===== src/rtl/mem_stage.sv =====
// -----------------------------------------------------------------------------
// mem_stage : memory-access pipeline stage (execute -> MEM -> writeback)
//
// Takes the execute stage's effective address / ALU result, store operand,
// destination register and load/store controls. Loads and stores are issued
// to the data-memory port with a strobe that is held until dmem_resp_i.
// Load data is sign- or zero-extended. One result per retired instruction
// is registered toward writeback.
//
// Ports
//   clk, rst         : clock, asynchronous active-high reset
//   mem_valid_i      : instruction presented by execute
//   mem_read_i       : load
//   mem_write_i      : store
//   mem_funct3_i     : RV32I access size / signedness
//   mem_alu_out_i    : effective address or ALU result
//   mem_rs2_out_i    : store data
//   mem_rd_i         : destination register
//   mem_stall_o      : combinational stall toward execute
//   dmem_address_o   : word-aligned request address
//   dmem_read_o      : load strobe, held until response
//   dmem_write_o     : store strobe, held until response
//   dmem_wdata_o     : lane-replicated store data
//   dmem_mbe_o       : byte enables
//   dmem_rdata_i     : read data, valid with dmem_resp_i
//   dmem_resp_i      : one-cycle response completing the request
//   wb_valid_o       : one-cycle retire pulse
//   wb_rd_o          : retired destination register
//   wb_data_o        : retired result (load data, ALU result, or 0 for stores)
//   mem_misalign_o   : misaligned-access pulse (only with MEM_MISALIGN_TRAP_EN)
//
// Configuration macro: MEM_MISALIGN_TRAP_EN
//   defined   : misaligned halfword/word accesses are not issued; they raise a
//               one-cycle mem_misalign_o pulse and retire nothing.
//   undefined : low address bits are masked to natural alignment and the
//               access proceeds normally; mem_misalign_o does not exist.
// -----------------------------------------------------------------------------
module mem_stage #(
  parameter int width = 32
) (
  input  logic             clk,
  input  logic             rst,
  input  logic             mem_valid_i,
  input  logic             mem_read_i,
  input  logic             mem_write_i,
  input  logic [2:0]       mem_funct3_i,
  input  logic [width-1:0] mem_alu_out_i,
  input  logic [width-1:0] mem_rs2_out_i,
  input  logic [4:0]       mem_rd_i,
  output logic             mem_stall_o,
  output logic [width-1:0] dmem_address_o,
  output logic             dmem_read_o,
  output logic             dmem_write_o,
  output logic [width-1:0] dmem_wdata_o,
  output logic [3:0]       dmem_mbe_o,
  input  logic [width-1:0] dmem_rdata_i,
  input  logic             dmem_resp_i,
  output logic             wb_valid_o,
  output logic [4:0]       wb_rd_o,
  output logic [width-1:0] wb_data_o
`ifdef MEM_MISALIGN_TRAP_EN
  ,
  output logic             mem_misalign_o
`endif
);

  localparam logic [0:0] IDLE = 1'b0;
  localparam logic [0:0] BUSY = 1'b1;

  localparam logic [1:0] SIZE_BYTE = 2'b00;
  localparam logic [1:0] SIZE_HALF = 2'b01;

  logic [0:0]       state_r;
  logic             req_read_r;
  logic             req_write_r;
  logic [width-1:0] addr_r;
  logic [1:0]       ofs_r;
  logic [2:0]       funct3_r;
  logic [4:0]       rd_r;
  logic [width-1:0] wdata_r;
  logic [3:0]       mbe_r;
  logic             wb_valid_r;
  logic [4:0]       wb_rd_r;
  logic [width-1:0] wb_data_r;

  logic             is_mem_s;
  logic [1:0]       size_s;
  logic [1:0]       ofs_s;
  logic             trap_s;
  logic             accept_s;
  logic [3:0]       mbe_s;
  logic [width-1:0] wdata_s;
  logic [width-1:0] shifted_s;
  logic [width-1:0] load_data_s;
  logic             stall_s;

`ifdef MEM_MISALIGN_TRAP_EN
  logic             misalign_s;
  logic             misalign_r;
`endif

  // Request decode: size, aligned byte offset, byte enables and store lanes.
  always_comb begin
    is_mem_s = mem_valid_i & (mem_read_i | mem_write_i);
    size_s   = mem_funct3_i[1:0];
    // Offset is forced to the natural alignment; in trap builds misaligned
    // accesses never reach the port, so the masking is harmless there too.
    case (size_s)
      SIZE_BYTE: ofs_s = mem_alu_out_i[1:0];
      SIZE_HALF: ofs_s = {mem_alu_out_i[1], 1'b0};
      default:   ofs_s = 2'b00;
    endcase
    if (mem_read_i) begin
      mbe_s = 4'b1111;
    end else begin
      case (size_s)
        SIZE_BYTE: mbe_s = 4'b0001 << ofs_s;
        SIZE_HALF: mbe_s = 4'b0011 << ofs_s;
        default:   mbe_s = 4'b1111;
      endcase
    end
    case (size_s)
      SIZE_BYTE: wdata_s = {4{mem_rs2_out_i[7:0]}};
      SIZE_HALF: wdata_s = {2{mem_rs2_out_i[15:0]}};
      default:   wdata_s = mem_rs2_out_i;
    endcase
  end

`ifdef MEM_MISALIGN_TRAP_EN
  // Misalignment detection for the trapping configuration.
  always_comb begin
    if (size_s == SIZE_BYTE) begin
      misalign_s = 1'b0;
    end else if (size_s == SIZE_HALF) begin
      misalign_s = mem_alu_out_i[0];
    end else begin
      misalign_s = (mem_alu_out_i[1:0] != 2'b00);
    end
    trap_s = is_mem_s & misalign_s;
  end
`else
  assign trap_s = 1'b0;
`endif

  // Acceptance of a memory op and the upstream stall.
  always_comb begin
    accept_s = (state_r == IDLE) & is_mem_s & ~trap_s;
    case (state_r)
      IDLE:    stall_s = accept_s;
      BUSY:    stall_s = ~dmem_resp_i;
      default: stall_s = 1'b0;
    endcase
  end

  // Load extraction: shift the addressed lane down, then extend by funct3.
  always_comb begin
    shifted_s = dmem_rdata_i >> {ofs_r, 3'b000};
    case (funct3_r)
      3'b000:  load_data_s = {{24{shifted_s[7]}}, shifted_s[7:0]};
      3'b001:  load_data_s = {{16{shifted_s[15]}}, shifted_s[15:0]};
      3'b100:  load_data_s = {24'd0, shifted_s[7:0]};
      3'b101:  load_data_s = {16'd0, shifted_s[15:0]};
      default: load_data_s = dmem_rdata_i;
    endcase
  end

  // FSM, latched request and registered writeback outputs.
  always_ff @(posedge clk or posedge rst) begin
    if (rst) begin
      state_r     <= IDLE;
      req_read_r  <= 1'b0;
      req_write_r <= 1'b0;
      addr_r      <= '0;
      ofs_r       <= 2'b00;
      funct3_r    <= 3'b000;
      rd_r        <= 5'd0;
      wdata_r     <= '0;
      mbe_r       <= 4'b0000;
      wb_valid_r  <= 1'b0;
      wb_rd_r     <= 5'd0;
      wb_data_r   <= '0;
`ifdef MEM_MISALIGN_TRAP_EN
      misalign_r  <= 1'b0;
`endif
    end else begin
`ifdef MEM_MISALIGN_TRAP_EN
      misalign_r <= (state_r == IDLE) & trap_s;
`endif
      case (state_r)
        IDLE: begin
          if (accept_s) begin
            state_r     <= BUSY;
            req_read_r  <= mem_read_i;
            // A read wins if both controls are (illegally) high.
            req_write_r <= mem_write_i & ~mem_read_i;
            addr_r      <= {mem_alu_out_i[width-1:2], 2'b00};
            ofs_r       <= ofs_s;
            funct3_r    <= mem_funct3_i;
            rd_r        <= mem_rd_i;
            wdata_r     <= wdata_s;
            mbe_r       <= mbe_s;
            wb_valid_r  <= 1'b0;
          end else if (mem_valid_i & ~is_mem_s) begin
            wb_valid_r <= 1'b1;
            wb_rd_r    <= mem_rd_i;
            wb_data_r  <= mem_alu_out_i;
          end else begin
            wb_valid_r <= 1'b0;
          end
        end
        BUSY: begin
          if (dmem_resp_i) begin
            state_r     <= IDLE;
            req_read_r  <= 1'b0;
            req_write_r <= 1'b0;
            wb_valid_r  <= 1'b1;
            wb_rd_r     <= rd_r;
            wb_data_r   <= req_read_r ? load_data_s : '0;
          end else begin
            wb_valid_r <= 1'b0;
          end
        end
        default: begin
          state_r     <= IDLE;
          req_read_r  <= 1'b0;
          req_write_r <= 1'b0;
          wb_valid_r  <= 1'b0;
        end
      endcase
    end
  end

  assign mem_stall_o    = stall_s;
  assign dmem_address_o = addr_r;
  assign dmem_read_o    = req_read_r;
  assign dmem_write_o   = req_write_r;
  assign dmem_wdata_o   = wdata_r;
  assign dmem_mbe_o     = mbe_r;
  assign wb_valid_o     = wb_valid_r;
  assign wb_rd_o        = wb_rd_r;
  assign wb_data_o      = wb_data_r;
`ifdef MEM_MISALIGN_TRAP_EN
  assign mem_misalign_o = misalign_r;
`endif

endmodule


===== config.mk =====
export PLATFORM = ihp-sg13g2
export DESIGN_NAME = mem_stage
export DESIGN_NICKNAME = d
export VERILOG_FILES = /design/src/rtl/mem_stage.sv
export SDC_FILE = /design/constraint.sdc
export NUM_CORES = 1
export LEC_CHECK = 0
export ABC_CLOCK_PERIOD_IN_PS = 3400
export BUFFER_PORTS_ARGS = -buffer_cell sg13g2_buf_2
export CORE_UTILIZATION = 52
export CTS_CLUSTER_DIAMETER = 100
export DETAILED_ROUTE_END_ITERATION = 8
export PLACE_DENSITY = 0.86
export SLEW_MARGIN = 20
export SYNTH_ARGS = -nofsm -noshare
export SYNTH_HDL_FRONTEND = slang
export SYNTH_SLANG_ARGS = --single-unit

===== constraint.sdc =====
create_clock -name clk -period 3.4 [get_ports clk]
set_input_delay 0.34 -clock clk [delete_from_list [all_inputs] [get_ports clk]]
set_output_delay 0.34 -clock clk [all_outputs]
set_load 0.005 [all_outputs]

===== ihp-sg13g2_excerpts/config.mk =====
# From ihp-sg13g2/config.mk (excerpt)
# The design's config.mk overrides what is set with ?=.
export DONT_USE_CELLS += \
sg13g2_lgcp_1 \
sg13g2_sighold \
sg13g2_slgcp_1 \
sg13g2_dfrbp_2
export IO_PLACER_V ?= Metal2
export IO_PLACER_H ?= Metal3
export CORE_MARGIN ?= 17.5
export PLACE_DENSITY ?= 0.65
export MIN_ROUTING_LAYER    ?= Metal2
export MAX_ROUTING_LAYER    ?= Metal5

===== ihp-sg13g2_excerpts/tech.lef =====
# From ihp-sg13g2/lef/sg13g2_tech.lef (excerpt)
LAYER Metal1
  TYPE ROUTING ;
  DIRECTION HORIZONTAL ;
  PITCH 0.42 ;
  WIDTH 0.16 ;
END Metal1
LAYER Metal2
  TYPE ROUTING ;
  DIRECTION VERTICAL ;
  PITCH 0.48 ;
  WIDTH 0.20 ;
END Metal2
LAYER Metal3
  TYPE ROUTING ;
  DIRECTION HORIZONTAL ;
  PITCH 0.42 ;
  WIDTH 0.20 ;
END Metal3
LAYER Metal4
  TYPE ROUTING ;
  DIRECTION VERTICAL ;
  PITCH 0.48 ;
  WIDTH 0.20 ;
END Metal4
LAYER Metal5
  TYPE ROUTING ;
  DIRECTION HORIZONTAL ;
  PITCH 0.42 ;
  WIDTH 0.20 ;
END Metal5
# From ihp-sg13g2/lef/sg13g2_stdcell.lef (excerpt)
SITE CoreSite
  CLASS CORE ;
  SIZE 0.48 BY 3.78 ;
END CoreSite

===== ihp-sg13g2_excerpts/setRC.tcl =====
# From ihp-sg13g2/setRC.tcl (excerpt)
# kohm/um and pF/um, for estimates until the routed wires are extracted.
set_layer_rc -layer Metal2 -resistance 2.53519E-03 -capacitance 1.69121E-04
set_layer_rc -layer Metal3 -resistance 1.54329E-03 -capacitance 1.82832E-04
set_layer_rc -layer Metal4 -resistance 6.31424E-04 -capacitance 1.66454E-04
set_layer_rc -layer Metal5 -resistance 6.84051E-04 -capacitance 8.57431E-05
set_wire_rc -signal -resistance 2.07259E-03 -capacitance 1.73072E-04
set_wire_rc -clock -resistance 2.48603E-03 -capacitance 1.44812E-04

===== ihp-sg13g2_excerpts/cells.lib =====
/* Parts of the Liberty data used for synthesis and timing (excerpt, values as in the source).
   Cells: for some kinds of gate, the type with the most instances after synthesis of run 1. It also
   covers part of the worst setup path after synthesis of run 1. Some of that path's arcs have their
   delay table, with only the index points near the path's slews and loads. Where several tables fit
   an arc's edges, the slowest sets its delay; tables that set no delay on this path are left out.
   Further tables are examples, with their first few index points only. Other cells, attributes and
   tables are omitted. */
/* ihp-sg13g2/lib/sg13g2_stdcell_typ_1p20V_25C.lib */
library (sg13g2_stdcell_typ_1p20V_25C) {
  delay_model : table_lookup;
  capacitive_load_unit (1,pf);
  leakage_power_unit : "1pW";
  time_unit : "1ns";
  voltage_unit : "1V";
  nom_temperature : 25;
  nom_voltage : 1.2;
  operating_conditions (sg13g2_stdcell_typ_1p20V_25C) {
    process : 1;
    temperature : 25;
    voltage : 1.2;
  }
  power_lut_template (POWER_7x7ds1) {
    variable_1 : input_transition_time;
    variable_2 : total_output_net_capacitance;
  }
  lu_table_template (TIMING_DELAY_7x7ds1) {
    variable_1 : input_net_transition;
    variable_2 : total_output_net_capacitance;
  }
  power_lut_template (passive_POWER_7x1ds1) {
    variable_1 : input_transition_time;
  }
  cell (sg13g2_a21oi_1) {
    area : 9.072;
    cell_leakage_power : 114.477;
    pin (Y) {
      direction : "output";
      function : "!((A1*A2)+B1)";
      internal_power () {
        related_pin : "B1";
        rise_power (POWER_7x7ds1) {
          index_1 ("0.0186, 0.0966");
          index_2 ("0.001, 0.0234");
          values ( \
            "0.00220478, 0.00264468", \
            "0.00214634, 0.00240001" \
          );
        }
      }
    }
    pin (A1) {
      direction : "input";
      capacitance : 0.00301392;
      rise_capacitance : 0.00298592;
      fall_capacitance : 0.00304192;
    }
    pin (A2) {
      direction : "input";
      capacitance : 0.00304949;
      rise_capacitance : 0.00309582;
      fall_capacitance : 0.00300316;
    }
    pin (B1) {
      direction : "input";
      capacitance : 0.00287829;
      rise_capacitance : 0.0029488;
      fall_capacitance : 0.00280779;
    }
  }
  cell (sg13g2_buf_2) {
    area : 9.072;
    pin (X) {
      direction : "output";
      function : "A";
      timing () {
        related_pin : "A";
        timing_sense : positive_unate;
        timing_type : combinational;
        cell_rise (TIMING_DELAY_7x7ds1) {
          index_1 ("0.0186, 0.0966, 0.174");
          index_2 ("0.001, 0.0468, 0.078");
          values ( \
            "0.0560683, 0.126202, 0.169967", \
            "0.0935084, 0.164723, 0.20844", \
            "0.117733, 0.190429, 0.234213" \
          );
        }
      }
    }
    pin (A) {
      direction : "input";
      capacitance : 0.00261926;
      rise_capacitance : 0.002663;
      fall_capacitance : 0.00257552;
    }
  }
  cell (sg13g2_dfrbpq_1) {
    area : 48.9888;
    cell_leakage_power : 510.516;
    pin (Q) {
      direction : "output";
      function : "IQ";
    }
    pin (CLK) {
      direction : "input";
      capacitance : 0.00276968;
      rise_capacitance : 0.00296935;
      fall_capacitance : 0.00253673;
      internal_power () {
        rise_power (passive_POWER_7x1ds1) {
          index_1 ("0.0186, 0.0966");
          values ( \
            "0.0110468, 0.0106605" \
          );
        }
      }
    }
    pin (D) {
      direction : "input";
      capacitance : 0.00141962;
      rise_capacitance : 0.00140953;
      fall_capacitance : 0.00142972;
    }
    pin (RESET_B) {
      direction : "input";
      capacitance : 0.00508666;
      rise_capacitance : 0.00509659;
      fall_capacitance : 0.00507838;
    }
    ff (IQ,IQN) {
      clear : "RESET_B'";
      clocked_on : "CLK";
      next_state : "D";
    }
  }
  cell (sg13g2_nand2_1) {
    area : 7.2576;
    cell_leakage_power : 81.2456;
    pin (Y) {
      direction : "output";
      function : "!(A*B)";
    }
    pin (A) {
      direction : "input";
      capacitance : 0.00288593;
      rise_capacitance : 0.00292764;
      fall_capacitance : 0.00284422;
    }
    pin (B) {
      direction : "input";
      capacitance : 0.00297812;
      rise_capacitance : 0.00309603;
      fall_capacitance : 0.0028602;
    }
  }
  cell (sg13g2_nand2b_1) {
    area : 9.072;
    pin (Y) {
      direction : "output";
      function : "!(!A_N*B)";
      timing () {
        related_pin : "A_N";
        timing_sense : positive_unate;
        timing_type : combinational;
        cell_rise (TIMING_DELAY_7x7ds1) {
          index_1 ("0.0966, 0.174");
          index_2 ("0.001, 0.0234");
          values ( \
            "0.0854411, 0.151485", \
            "0.106475, 0.173123" \
          );
        }
      }
    }
    pin (A_N) {
      direction : "input";
      capacitance : 0.00224218;
      rise_capacitance : 0.0022721;
      fall_capacitance : 0.00221226;
    }
    pin (B) {
      direction : "input";
      capacitance : 0.00302537;
      rise_capacitance : 0.00314371;
      fall_capacitance : 0.00290704;
    }
  }
  cell (sg13g2_nor2_1) {
    area : 7.2576;
    pin (Y) {
      direction : "output";
      function : "!(A+B)";
      timing () {
        related_pin : "A";
        timing_sense : negative_unate;
        timing_type : combinational;
        cell_rise (TIMING_DELAY_7x7ds1) {
          index_1 ("0.0186, 0.0966");
          index_2 ("0.001, 0.0234, 0.039");
          values ( \
            "0.0419479, 0.172917, 0.262696", \
            "0.0656106, 0.20404, 0.294121" \
          );
        }
      }
    }
    pin (A) {
      direction : "input";
      capacitance : 0.00304068;
      rise_capacitance : 0.00301218;
      fall_capacitance : 0.00306918;
    }
    pin (B) {
      direction : "input";
      capacitance : 0.00291906;
      rise_capacitance : 0.00299277;
      fall_capacitance : 0.00284534;
    }
  }
  cell (sg13g2_o21ai_1) {
    area : 9.072;
    cell_leakage_power : 126.64;
    pin (Y) {
      direction : "output";
      function : "!((A1+A2)*B1)";
      timing () {
        related_pin : "B1";
        timing_sense : negative_unate;
        timing_type : combinational;
        when : "(!A1 * A2)";
        cell_fall (TIMING_DELAY_7x7ds1) {
          index_1 ("0.0186, 0.0966");
          index_2 ("0.001, 0.0234, 0.039");
          values ( \
            "0.0305325, 0.125421, 0.189685", \
            "0.0513187, 0.164905, 0.230136" \
          );
        }
      }
    }
    pin (A1) {
      direction : "input";
      capacitance : 0.00337155;
      rise_capacitance : 0.00346418;
      fall_capacitance : 0.00327892;
    }
    pin (A2) {
      direction : "input";
      capacitance : 0.0033406;
      rise_capacitance : 0.00352754;
      fall_capacitance : 0.00315366;
    }
    pin (B1) {
      direction : "input";
      capacitance : 0.00320963;
      rise_capacitance : 0.00329962;
      fall_capacitance : 0.00311964;
    }
  }
}

==> After elaboration in Yosys (flattened, before gate mapping) <==
Cells that the tools add are included.
{ "totals": {"regBits": 117, "inputBits": 110, "out_inout_bits": 109, "word_cells": 64} }
{ "op_classes": {"n_eq_ne": 8, "n_shift": 3, "muxes": 27, "n_bitwise": 9, "reduce_logical": 5} }
{ "ops": {"columns": ["cell", "count"], "rows": [
  ["$mux 32", 4],
  ["$pmux 32 s2", 2],
  ["$pmux 32 s4", 1],
  ["$shr 32x5->16", 1],
  ["$mux 5", 3],
  ["$pmux 1 s2", 5],
  ["$pmux 5 s2", 1],
  ["$mux 1", 8],
  ["$pmux 4 s2", 1],
  ["$eq 3x3->1 const B", 2],
  ["$and 1x1->1", 4],
  ["$mux 4", 1],
  ["$ne 2x1->1 const B", 2],
  ["$ne 2x2->1 const B", 2],
  ["$not 1->1", 4],
  ["$pmux 2 s2", 1],
  ["$reduce_and 2->1", 2],
  ["$shl 1x2->4 const A", 1],
  ["$shl 2x2->4 const A", 1],
  ["$eq 3x1->1 const B", 1],
  ["$logic_not 3->1", 1],
  ["$reduce_and 3->1", 1],
  ["$eq 2x1->1 const B", 1],
  ["$logic_not 2->1", 1],
  ["$or 1x1->1", 1]
]} }

==> Longest topological paths before layout <==
Gate-level depths: netlist of run 1.
{ "depth": {"ltp_word": 7, "ltp_mapped": 8, "ltp_nobuf": 6} }

==> Worst setup path after synthesis of run 1 <==
Ideal clock, no wire load.
{ "synth_path": {"path_kind": "input to output", "startpoint": "input port mem_read_i", "endpoint": "output port mem_stall_o", "t_arrival_ns": 0.990, "required_time_ns": 3.060, "slack_ns": 2.070, "cell_stages": 6, "path_buffers": 3, "path_cell_list": "nor2_1 > nand2b_1 > buf_2 > buf_2 > buf_2 > o21ai_1"} }
{ "synth_between": {"elab_chain_cells": 4} }
{ "synth_lines": {"columns": ["item", "line_no", "rtl"], "rows": [
  ["start, declared", "44", "input logic mem_read_i,"],
  ["$or 1x1->1", "104", "is_mem_s = mem_valid_i & (mem_read_i | mem_write_i);"],
  ["$and 1x1->1", "104", null],
  ["$and 1x1->1", "147", "accept_s = (state_r == IDLE) & is_mem_s & ~trap_s;"],
  ["$pmux 1 s2", "148", "case (state_r)"],
  ["end, declared", "50", "output logic mem_stall_o,"]
]} }
No other way between the ends.

==> Final worst setup path of run 1 <==
{ "layout_path": {"startpoint": "register state_r", "endpoint": "output port mem_stall_o"} }
{ "layout_between": {"elab_chain_cells": 3} }
{ "layout_lines": {"columns": ["item", "line_no", "rtl"], "rows": [
  ["start, declared", "73", "logic [0:0] state_r;"],
  ["start signal, assigned", "170", "state_r <= IDLE;"],
  ["start signal, assigned", "192", "state_r <= BUSY;"],
  ["start signal, assigned", "213", "state_r <= IDLE;"],
  ["$not 1->1 (no line)", null, null],
  ["$and 1x1->1", "147", null],
  ["$pmux 1 s2 (*)", "148", null]
]} }
Mark *: on every way between the ends. The rest lies on a longest branch, timed or not.

==> The excerpt's cells in the synthesized netlist of run 1 <==
{ "synth_cell_usage": {"columns": ["cell", "count", "total_area_um2"], "rows": [
  ["dfrbpq_1", 117, 5731.7],
  ["a21oi_1", 90, 816.5],
  ["o21ai_1", 73, 662.3],
  ["nand2_1", 70, 508.0],
  ["nor2_1", 21, 152.4],
  ["nand2b_1", 16, 145.2],
  ["buf_2", 14, 127.0],
  ["types not in the excerpt (23)", 238, 2703.8],
  ["all cells", 639, 10846.8]
]} }

==> Cell delays on the worst setup path before layout of run 1 <==
Ideal clock, no wire load.
{ "synth_launch": {"path_kind": "input to output", "input_arrival_ns": 0.3400} }
{ "synth_path_arcs": {"columns": ["cell", "pins", "edges", "in_slew_ns", "fanout", "load_pF", "cell_delay_ns"], "rows": [
  ["nor2_1", "A->Y", "fall->rise", 0.0000, 3, 0.0110, 0.0942],
  ["nand2b_1", "A_N->Y", "rise->rise", 0.1065, 1, 0.0027, 0.0930],
  ["buf_2", "A->X", "rise->rise", 0.0297, 9, 0.0225, 0.0944],
  ["buf_2", "A->X", "rise->rise", 0.0570, 10, 0.0485, 0.1476],
  ["buf_2", "A->X", "rise->rise", 0.1078, 10, 0.0335, 0.1477],
  ["o21ai_1", "B1->Y", "rise->fall", 0.0799, 2, 0.0064, 0.0734]
]} }
{ "synth_capture": {"t_arrival_ns": 0.9904, "required_time_ns": 3.0600, "slack_ns": 2.0696} }

==> flow_metrics.py, run 1 <==
metrics = {
    "setup_path": {
        "r2r_setup_slack_ns": 1.75,
        "cp-end-kind": "output pin",
        "rr_worst_depth": 9,
        "arrival_ns": 1.40,
        "r2r-end": "dmem_wdata_o[22]$_DFFE_PP0P_",
        "crit_path_max_incr_delay_ns": 0.25,
        "worstSetupPathDepth": 5,
        "cp-endpoint": "mem_stall_o",
        "cp.required_ns": 3.06,
        "cp_max_fo": 8,
        "cp_num_buf_inv": 2,
        "critPathTopFamily": "simple AND/OR/NAND/NOR gates",
        "critical_path.slowest_cell": "nand2b_1",
        "critPathLaunch": "state_r$_DFF_PP0_",
        "criticalPathCategory": "reg -> out",
        "timing.rr.start": "state_r$_DFF_PP0_",
        "worstPathCellList": "nor2b_2 -> nand2b_1 -> buf_1 -> o21ai_1 -> buf_2",
        "start_kind": "register",
    },
    "floorplan": {
        "die_h_um": 179,
        "num_rows": 37,
        "fp.coreArea_mm2": 0.0201,
        "die_area_mm2": 0.0322,
        "n_tap_cell": 0,
        "ios": 219,
        "start_util": 0.539,
        "fp.dieW_um": 179,
    },
    "clock_tree": {
        "clkTransAtPathRegs_ns": 0.02,
        "cts_resized": 0,
        "ctsHoldBuffers": 0,
        "clkSinkCount": 117,
        "cts_tree": "built",
        "cts_setup_buffers": 0,
        "clkLatencyLatePin_ns": 0.37,
        "cts.path.max_buffers": 3,
        "cts_buffers": 49,
        "htreeDepth": 5,
        "clockRootBuffer": "buf_8",
    },
    "layout": {
        "seqCellArea_mm2": 0.00573,
        "antenna_cells": 0,
        "drive_above_1_share": 0.291,
        "final_cell_mix": "216 x buf_2, 117 x dfrbpq_1, 90 x a21oi_1, 73 x o21ai_1, 73 x buf_1",
        "fin_area_mm2": 0.0145,
        "area_growth_pct": 33.3,
        "final_common_cell": "buf_2",
        "fin_nets": 1042,
        "fill_cells": 880,
        "post-route-util": 0.718,
        "multi_input_area_mm2": 0.00448,
    },
    "routing": {
        "initialDrtViolationCount": 509,
        "wirelength_um": 28700,
        "wire_per_inst_um": 30.5,
        "via_per_inst": 6.14,
        "firstDrtPassIters": 5,
        "vias": 5780,
        "antenna_left": 0,
        "drc": 0,
    },
    "timing": {
        "period_share": 0.512,
        "tns_ns": 0,
        "fin_ws_ns": 1.66,
        "setup_violations": 0,
        "drv_slew": 0,
        "fin_crit_ns": 1.74,
        "rsz0062_at_grt": "false",
        "hold_violations": 0,
        "timing.fmax_mhz": 574,
        "fin_skew_ns": 0.0116,
        "max_slew.worst_pin.slew_ns": 0.363,
        "drv_fanout": 1,
        "timing.slew.headroom": 0.855,
    },
    "power": {
        "p_per_area_mw_per_mm2": 363,
        "vdd_drop_max_mv": 6.90,
        "p_leak_nw": 482,
    },
    "global_routing": {
        "grt_overflow_total": 0,
        "grt_max_degree": 17,
        "grt_pass1_wl_um": 42300,
        "grt_pass1_vias": 5760,
        "antenna_found_initial": 0,
        "grt_util_all_layers": 0.117,
    },
    "placement": {
        "placed_cell_area_mm2": 0.0129,
        "io_buffer_count": 216,
        "dp.final_hpwl_um": 22300,
        "place.gp.congestion": 0.594,
        "dp_slack_ns": 1.53,
    },
    "status": {
        "run_status": "finished, violations left",
        "failed_checks": "max-fanout violations",
    },
    "worst_hold_path": {
        "hold_path_class": "in -> reg",
    },
    "synthesis": {
        "syn_inst": 639,
        "synthFlopType": "dfrbpq_1",
        "synth.distinct_cells": 30,
        "yosys_warnings": 1,
        "avgSynthCellArea_um2": 17.0,
        "netlist_area_mm2": 0.0108,
        "ys_seq_elements": 117,
        "ys_seq_area_frac": 0.528,
    },
    "job": {
        "max-cap-violations": 0,
    },
}
-- worst register-to-register path, stage delays in order, from the launching register on --
cell and delay (ns):
dfrbpq_1 0.25, nor2b_2 0.09, nand2b_1 0.16, buf_1 0.19, buf_1 0.18, buf_1 0.17
buf_1 0.19, buf_1 0.17, nand2_1 0.08, o21ai_1 0.04
-- power by group --
group          switching [mW]  internal, mW
combinational           0.442         0.417
clock                   0.556          1.40
sequential              0.135          2.30
-- synth_stat cells, types with 6 or more instances --
| library cell | number | share of area |
|---|---|---|
| mux2_1 | 52 | 0.087 |
| dfrbpq_1 | 117 | 0.53 |
| nand2_1 | 70 | 0.047 |
| a21o_1 | 6 | 0.0070 |
| nand2b_1 | 16 | 0.013 |
| inv_1 | 32 | 0.016 |
| o21ai_1 | 73 | 0.061 |
| a21oi_1 | 90 | 0.075 |
| nor2_1 | 21 | 0.014 |
| buf_1 | 28 | 0.019 |
| a22oi_1 | 39 | 0.039 |
| buf_2 | 14 | 0.012 |
| nor2b_1 | 48 | 0.040 |
| and2_1 | 7 | 0.0059 |
-- metal layers --
layer   global-route usage  vias to the layer above  wire length [um]
Metal1                   -                     2902                 -
Metal5                   0                        -                 9
Metal3               0.185                      222             12900
Metal4             0.00266                        2              1410
Metal2               0.292                     2654             14400
-- per-stage QoR --
| step | hold WS, ns | total power [mW] | std cells |
|---|---|---|---|
| 6_report | 0.140 | 5.25 | 941 |
| 5_1_grt | 0.106 | 5.44 | 941 |
| 4_1_cts | 0.123 | 5.25 | 941 |
| 3_5_place_dp | 0.276 | 3.29 | 881 |
| 3_3_place_gp | 0.273 | 3.26 | 881 |
| 2_1_floorplan | 0.270 | 2.85 | 640 |
-- cell type report --
cell class                 count  share of cell area
tie                            2             0.00100
clock buffer                  49               0.104
timing repair buffer         289               0.172
inverter                      33              0.0125
clock inverter                11             0.00414
sequential                   117               0.396
multi-input combinational    440               0.310
-- state kept, by name, summed over array words and instances (netlist names) --
signal          cells
dmem_read_o         1
wb_valid_o          1
wb_data_o          32
funct3_r            3
state_r             1
wb_rd_o             5
dmem_address_o     30
ofs_r               2
rd_r                5
dmem_write_o        1
dmem_wdata_o       32
dmem_mbe_o          4
-- worst min-delay path by stage --
| stage | startpoint | to | cells after the start |
|---|---|---|---|
| final | dmem_resp_i | dmem_read_o$_DFFE_PP0P_ | 2 |
| after global routing | dmem_resp_i | dmem_read_o$_DFFE_PP0P_ | 2 |
| after CTS | dmem_resp_i | dmem_read_o$_DFFE_PP0P_ | 2 |
| after detailed placement | wb_rd_o[2]$_DFFE_PP0P_ | wb_rd_o[2]$_DFFE_PP0P_ | 2 |
| after global placement | dmem_wdata_o[20]$_DFFE_PP0P_ | dmem_wdata_o[20]$_DFFE_PP0P_ | 2 |
| after floorplan | wb_rd_o[2]$_DFFE_PP0P_ | wb_rd_o[2]$_DFFE_PP0P_ | 2 |
-- kinds of logic after synthesis --
kind of cell    count (synthesis)  share of synthesized area
compound gates                213                      0.189
buf+inv                        81                     0.0577
mux                            53                     0.0905
simple gates                  174                      0.134
flops                         117                      0.528
other cells                     1                   0.000669
No activity file was read; power rests on OpenSTA's default activity.
==> inputs of run 2 (changes only) <==
--- a/config.mk
+++ b/config.mk
@@ -5,12 +5,12 @@
 export SDC_FILE = /design/constraint.sdc
 export NUM_CORES = 1
 export LEC_CHECK = 0
-export ABC_CLOCK_PERIOD_IN_PS = 3400
+export ABC_CLOCK_PERIOD_IN_PS = 1600
 export BUFFER_PORTS_ARGS = -buffer_cell sg13g2_buf_2
-export CORE_UTILIZATION = 52
+export CORE_UTILIZATION = 47
 export CTS_CLUSTER_DIAMETER = 100
 export DETAILED_ROUTE_END_ITERATION = 8
-export PLACE_DENSITY = 0.86
+export PLACE_DENSITY = 0.82
 export SLEW_MARGIN = 20
 export SYNTH_ARGS = -nofsm -noshare
 export SYNTH_HDL_FRONTEND = slang
==> constraint.sdc (replaced) <==
create_clock -name clk -period 1.6 [get_ports clk]
set_input_delay 0.16 -clock clk [delete_from_list [all_inputs] [get_ports clk]]
set_output_delay 0.16 -clock clk [all_outputs]
set_load 0.005 [all_outputs]
==> flow_metrics.py, run 2 (synthesis gave the netlist of run 1 again) <==
metrics = {
    "status": {
        "run_status": "finished, violations left",
        "failed_checks": "max-fanout violations",
    },
    "setup_path": {
        "cp_max_fo": 7,
        "cp-end-kind": "register",
        "worstPathCellList": "buf_1 -> buf_1 -> buf_1 -> buf_1 -> nor2b_1 -> a21oi_1 -> a22oi_1",
        "crit_path_max_incr_delay_ns": 0.24,
        "start_kind": "register",
        "cp.required_ns": 1.84,
        "rr_worst_depth": 7,
        "critical_path.slowest_cell": "dfrbpq_1",
        "path_common_cell": "buf_1",
        "criticalPathCategory": "reg -> reg",
        "arrival_ns": 1.60,
    },
    "floorplan": {
        "ios": 219,
        "start_util": 0.487,
        "fp.coreArea_mm2": 0.0223,
        "num_rows": 39,
        "fp.dieW_um": 187,
        "die_area_mm2": 0.0349,
        "die_h_um": 187,
        "n_tap_cell": 0,
    },
    "timing": {
        "period_share": 0.849,
        "drv_fanout": 1,
        "fin_skew_ns": 0.0119,
        "max_slew.worst_pin.slew_ns": 0.381,
        "timing.fmax_mhz": 736,
        "timing.slew.headroom": 0.848,
        "fin_crit_ns": 1.36,
        "fin_ws_ns": 0.242,
        "rsz0062_at_grt": "false",
        "tns_ns": 0,
        "setup_violations": 0,
        "drv_slew": 0,
        "hold_violations": 0,
    },
    "layout": {
        "final_cell_mix": "225 x buf_2, 117 x dfrbpq_1, 90 x a21oi_1, 75 x buf_1, 73 x o21ai_1",
        "fin_area_mm2": 0.0152,
        "post-route-util": 0.680,
        "antenna_cells": 0,
        "drive_above_1_share": 0.287,
        "instances_no_fill": 988,
        "fin_nets": 1089,
        "final_common_cell": "buf_2",
        "area_growth_pct": 39.7,
    },
    "global_routing": {
        "grt_pass1_wl_um": 44900,
        "grt_util_all_layers": 0.115,
        "grt_pass1_vias": 6131,
        "grt_max_degree": 17,
        "grt_overflow_total": 0,
        "antenna_found_initial": 0,
    },
    "routing": {
        "wirelength_um": 30500,
        "firstDrtPassIters": 5,
        "drc": 0,
        "initialDrtViolationCount": 322,
        "vias": 6029,
        "wire_per_inst_um": 30.9,
        "antenna_left": 0,
        "via_per_inst": 6.10,
    },
    "placement": {
        "place.gp.congestion": 0.603,
        "dp_slack_ns": 0.255,
        "io_buffer_count": 216,
        "dp.final_hpwl_um": 22900,
        "placed_cell_area_mm2": 0.0130,
        "dp_cells": 892,
    },
    "clock_tree": {
        "cts_buffers": 49,
        "htreeDepth": 5,
        "clkLatencyLatePin_ns": 0.37,
        "clkSinkCount": 117,
        "clkTransAtPathRegs_ns": 0.03,
        "cts_tree": "built",
        "cts.path.max_buffers": 3,
        "cts_setup_buffers": 0,
        "clockRootBuffer": "buf_8",
    },
    "job": {
        "max-cap-violations": 0,
    },
    "power": {
        "internal_power_mw": 8.81,
        "comb_power_share": 0.169,
        "p_leak_nw": 588,
        "p_switching_mw": 2.44,
        "p_clk_frac": 0.372,
        "vdd_drop_max_mv": 7.54,
        "seq_power_share": 0.459,
        "p_per_area_mw_per_mm2": 743,
        "swShare": 0.217,
    },
    "worst_hold_path": {
        "holdPathStages": 3,
        "hold_path_class": "in -> reg",
    },
}
## run 2: worst max-delay path, delay by kind of cell, from the launching register on
family / cells / cell delay, ns
buffers and inverters: 4 / 0.70
DFF: 1 / 0.24
AOI/OAI and AO/OA: 2 / 0.18
and+or+nand+nor: 1 / 0.09
## run 2: through the flow
stage	power, mW	hold slack (ns)
after floorplan	6.05	0.241
after global placement	6.94	0.271
after detailed placement	7.00	0.275
after CTS	11.2	0.000210
after global routing	11.7	0.00225
final	11.3	0.00850
## run 2: path summary, 6_finish.rpt
kind	from	end	slack [ns]
worst min-delay path	mem_rs2_out_i[30]	dmem_wdata_o[30]$_DFFE_PP0P_	0.008
worst min register to register	dmem_wdata_o[30]$_DFFE_PP0P_	dmem_wdata_o[30]$_DFFE_PP0P_	0.28
min in group asynchronous	rst	wb_data_o[13]$_DFFE_PP0P_	0.08
worst max register to register	state_r$_DFF_PP0_	wb_data_o[20]$_DFFE_PP0P_	0.24
max in group asynchronous	rst	dmem_address_o[11]$_DFFE_PP0P_	0.98
worst max-delay path	state_r$_DFF_PP0_	wb_data_o[20]$_DFFE_PP0P_	0.24
## run 2: cell type report
class	count	area [um2]
fill	999	7140
sequential	117	5730
multi-input combinational	440	4480
timing repair buffer	336	3170
clock buffer	49	1500
inverter	33	183
clock inverter	11	59.9
tie	2	14.5
## run 2: repair_timing
action | 4_1_cts | 5_1_grt
gates resized for setup | 0 | 0
endpoints found under the setup margin | 0 | 0
endpoints found under the hold margin | 41 | 3
hold buffers | 33 | 3
## run 2: power groups by stage
stage | combinational, mW | clock (mW) | sequential, mW
global route | 2.08 | 4.37 | 5.22
global placement | 1.78 | 0 | 5.16
finish | 1.90 | 4.18 | 5.16
detailed placement | 1.82 | 0 | 5.18
floorplan | 0.917 | 0 | 5.13
CTS | 1.89 | 4.18 | 5.16
## run 2: layer usage
| layer | vias up | global-route usage | routed length (um) |
|---|---|---|---|
| Metal1 | 2983 | - | - |
| Metal2 | 2838 | 0.281 | 15300 |
| Metal3 | 208 | 0.184 | 13800 |
| Metal4 | 0 | 0.00642 | 1360 |
| Metal5 | - | 0 | 0 |
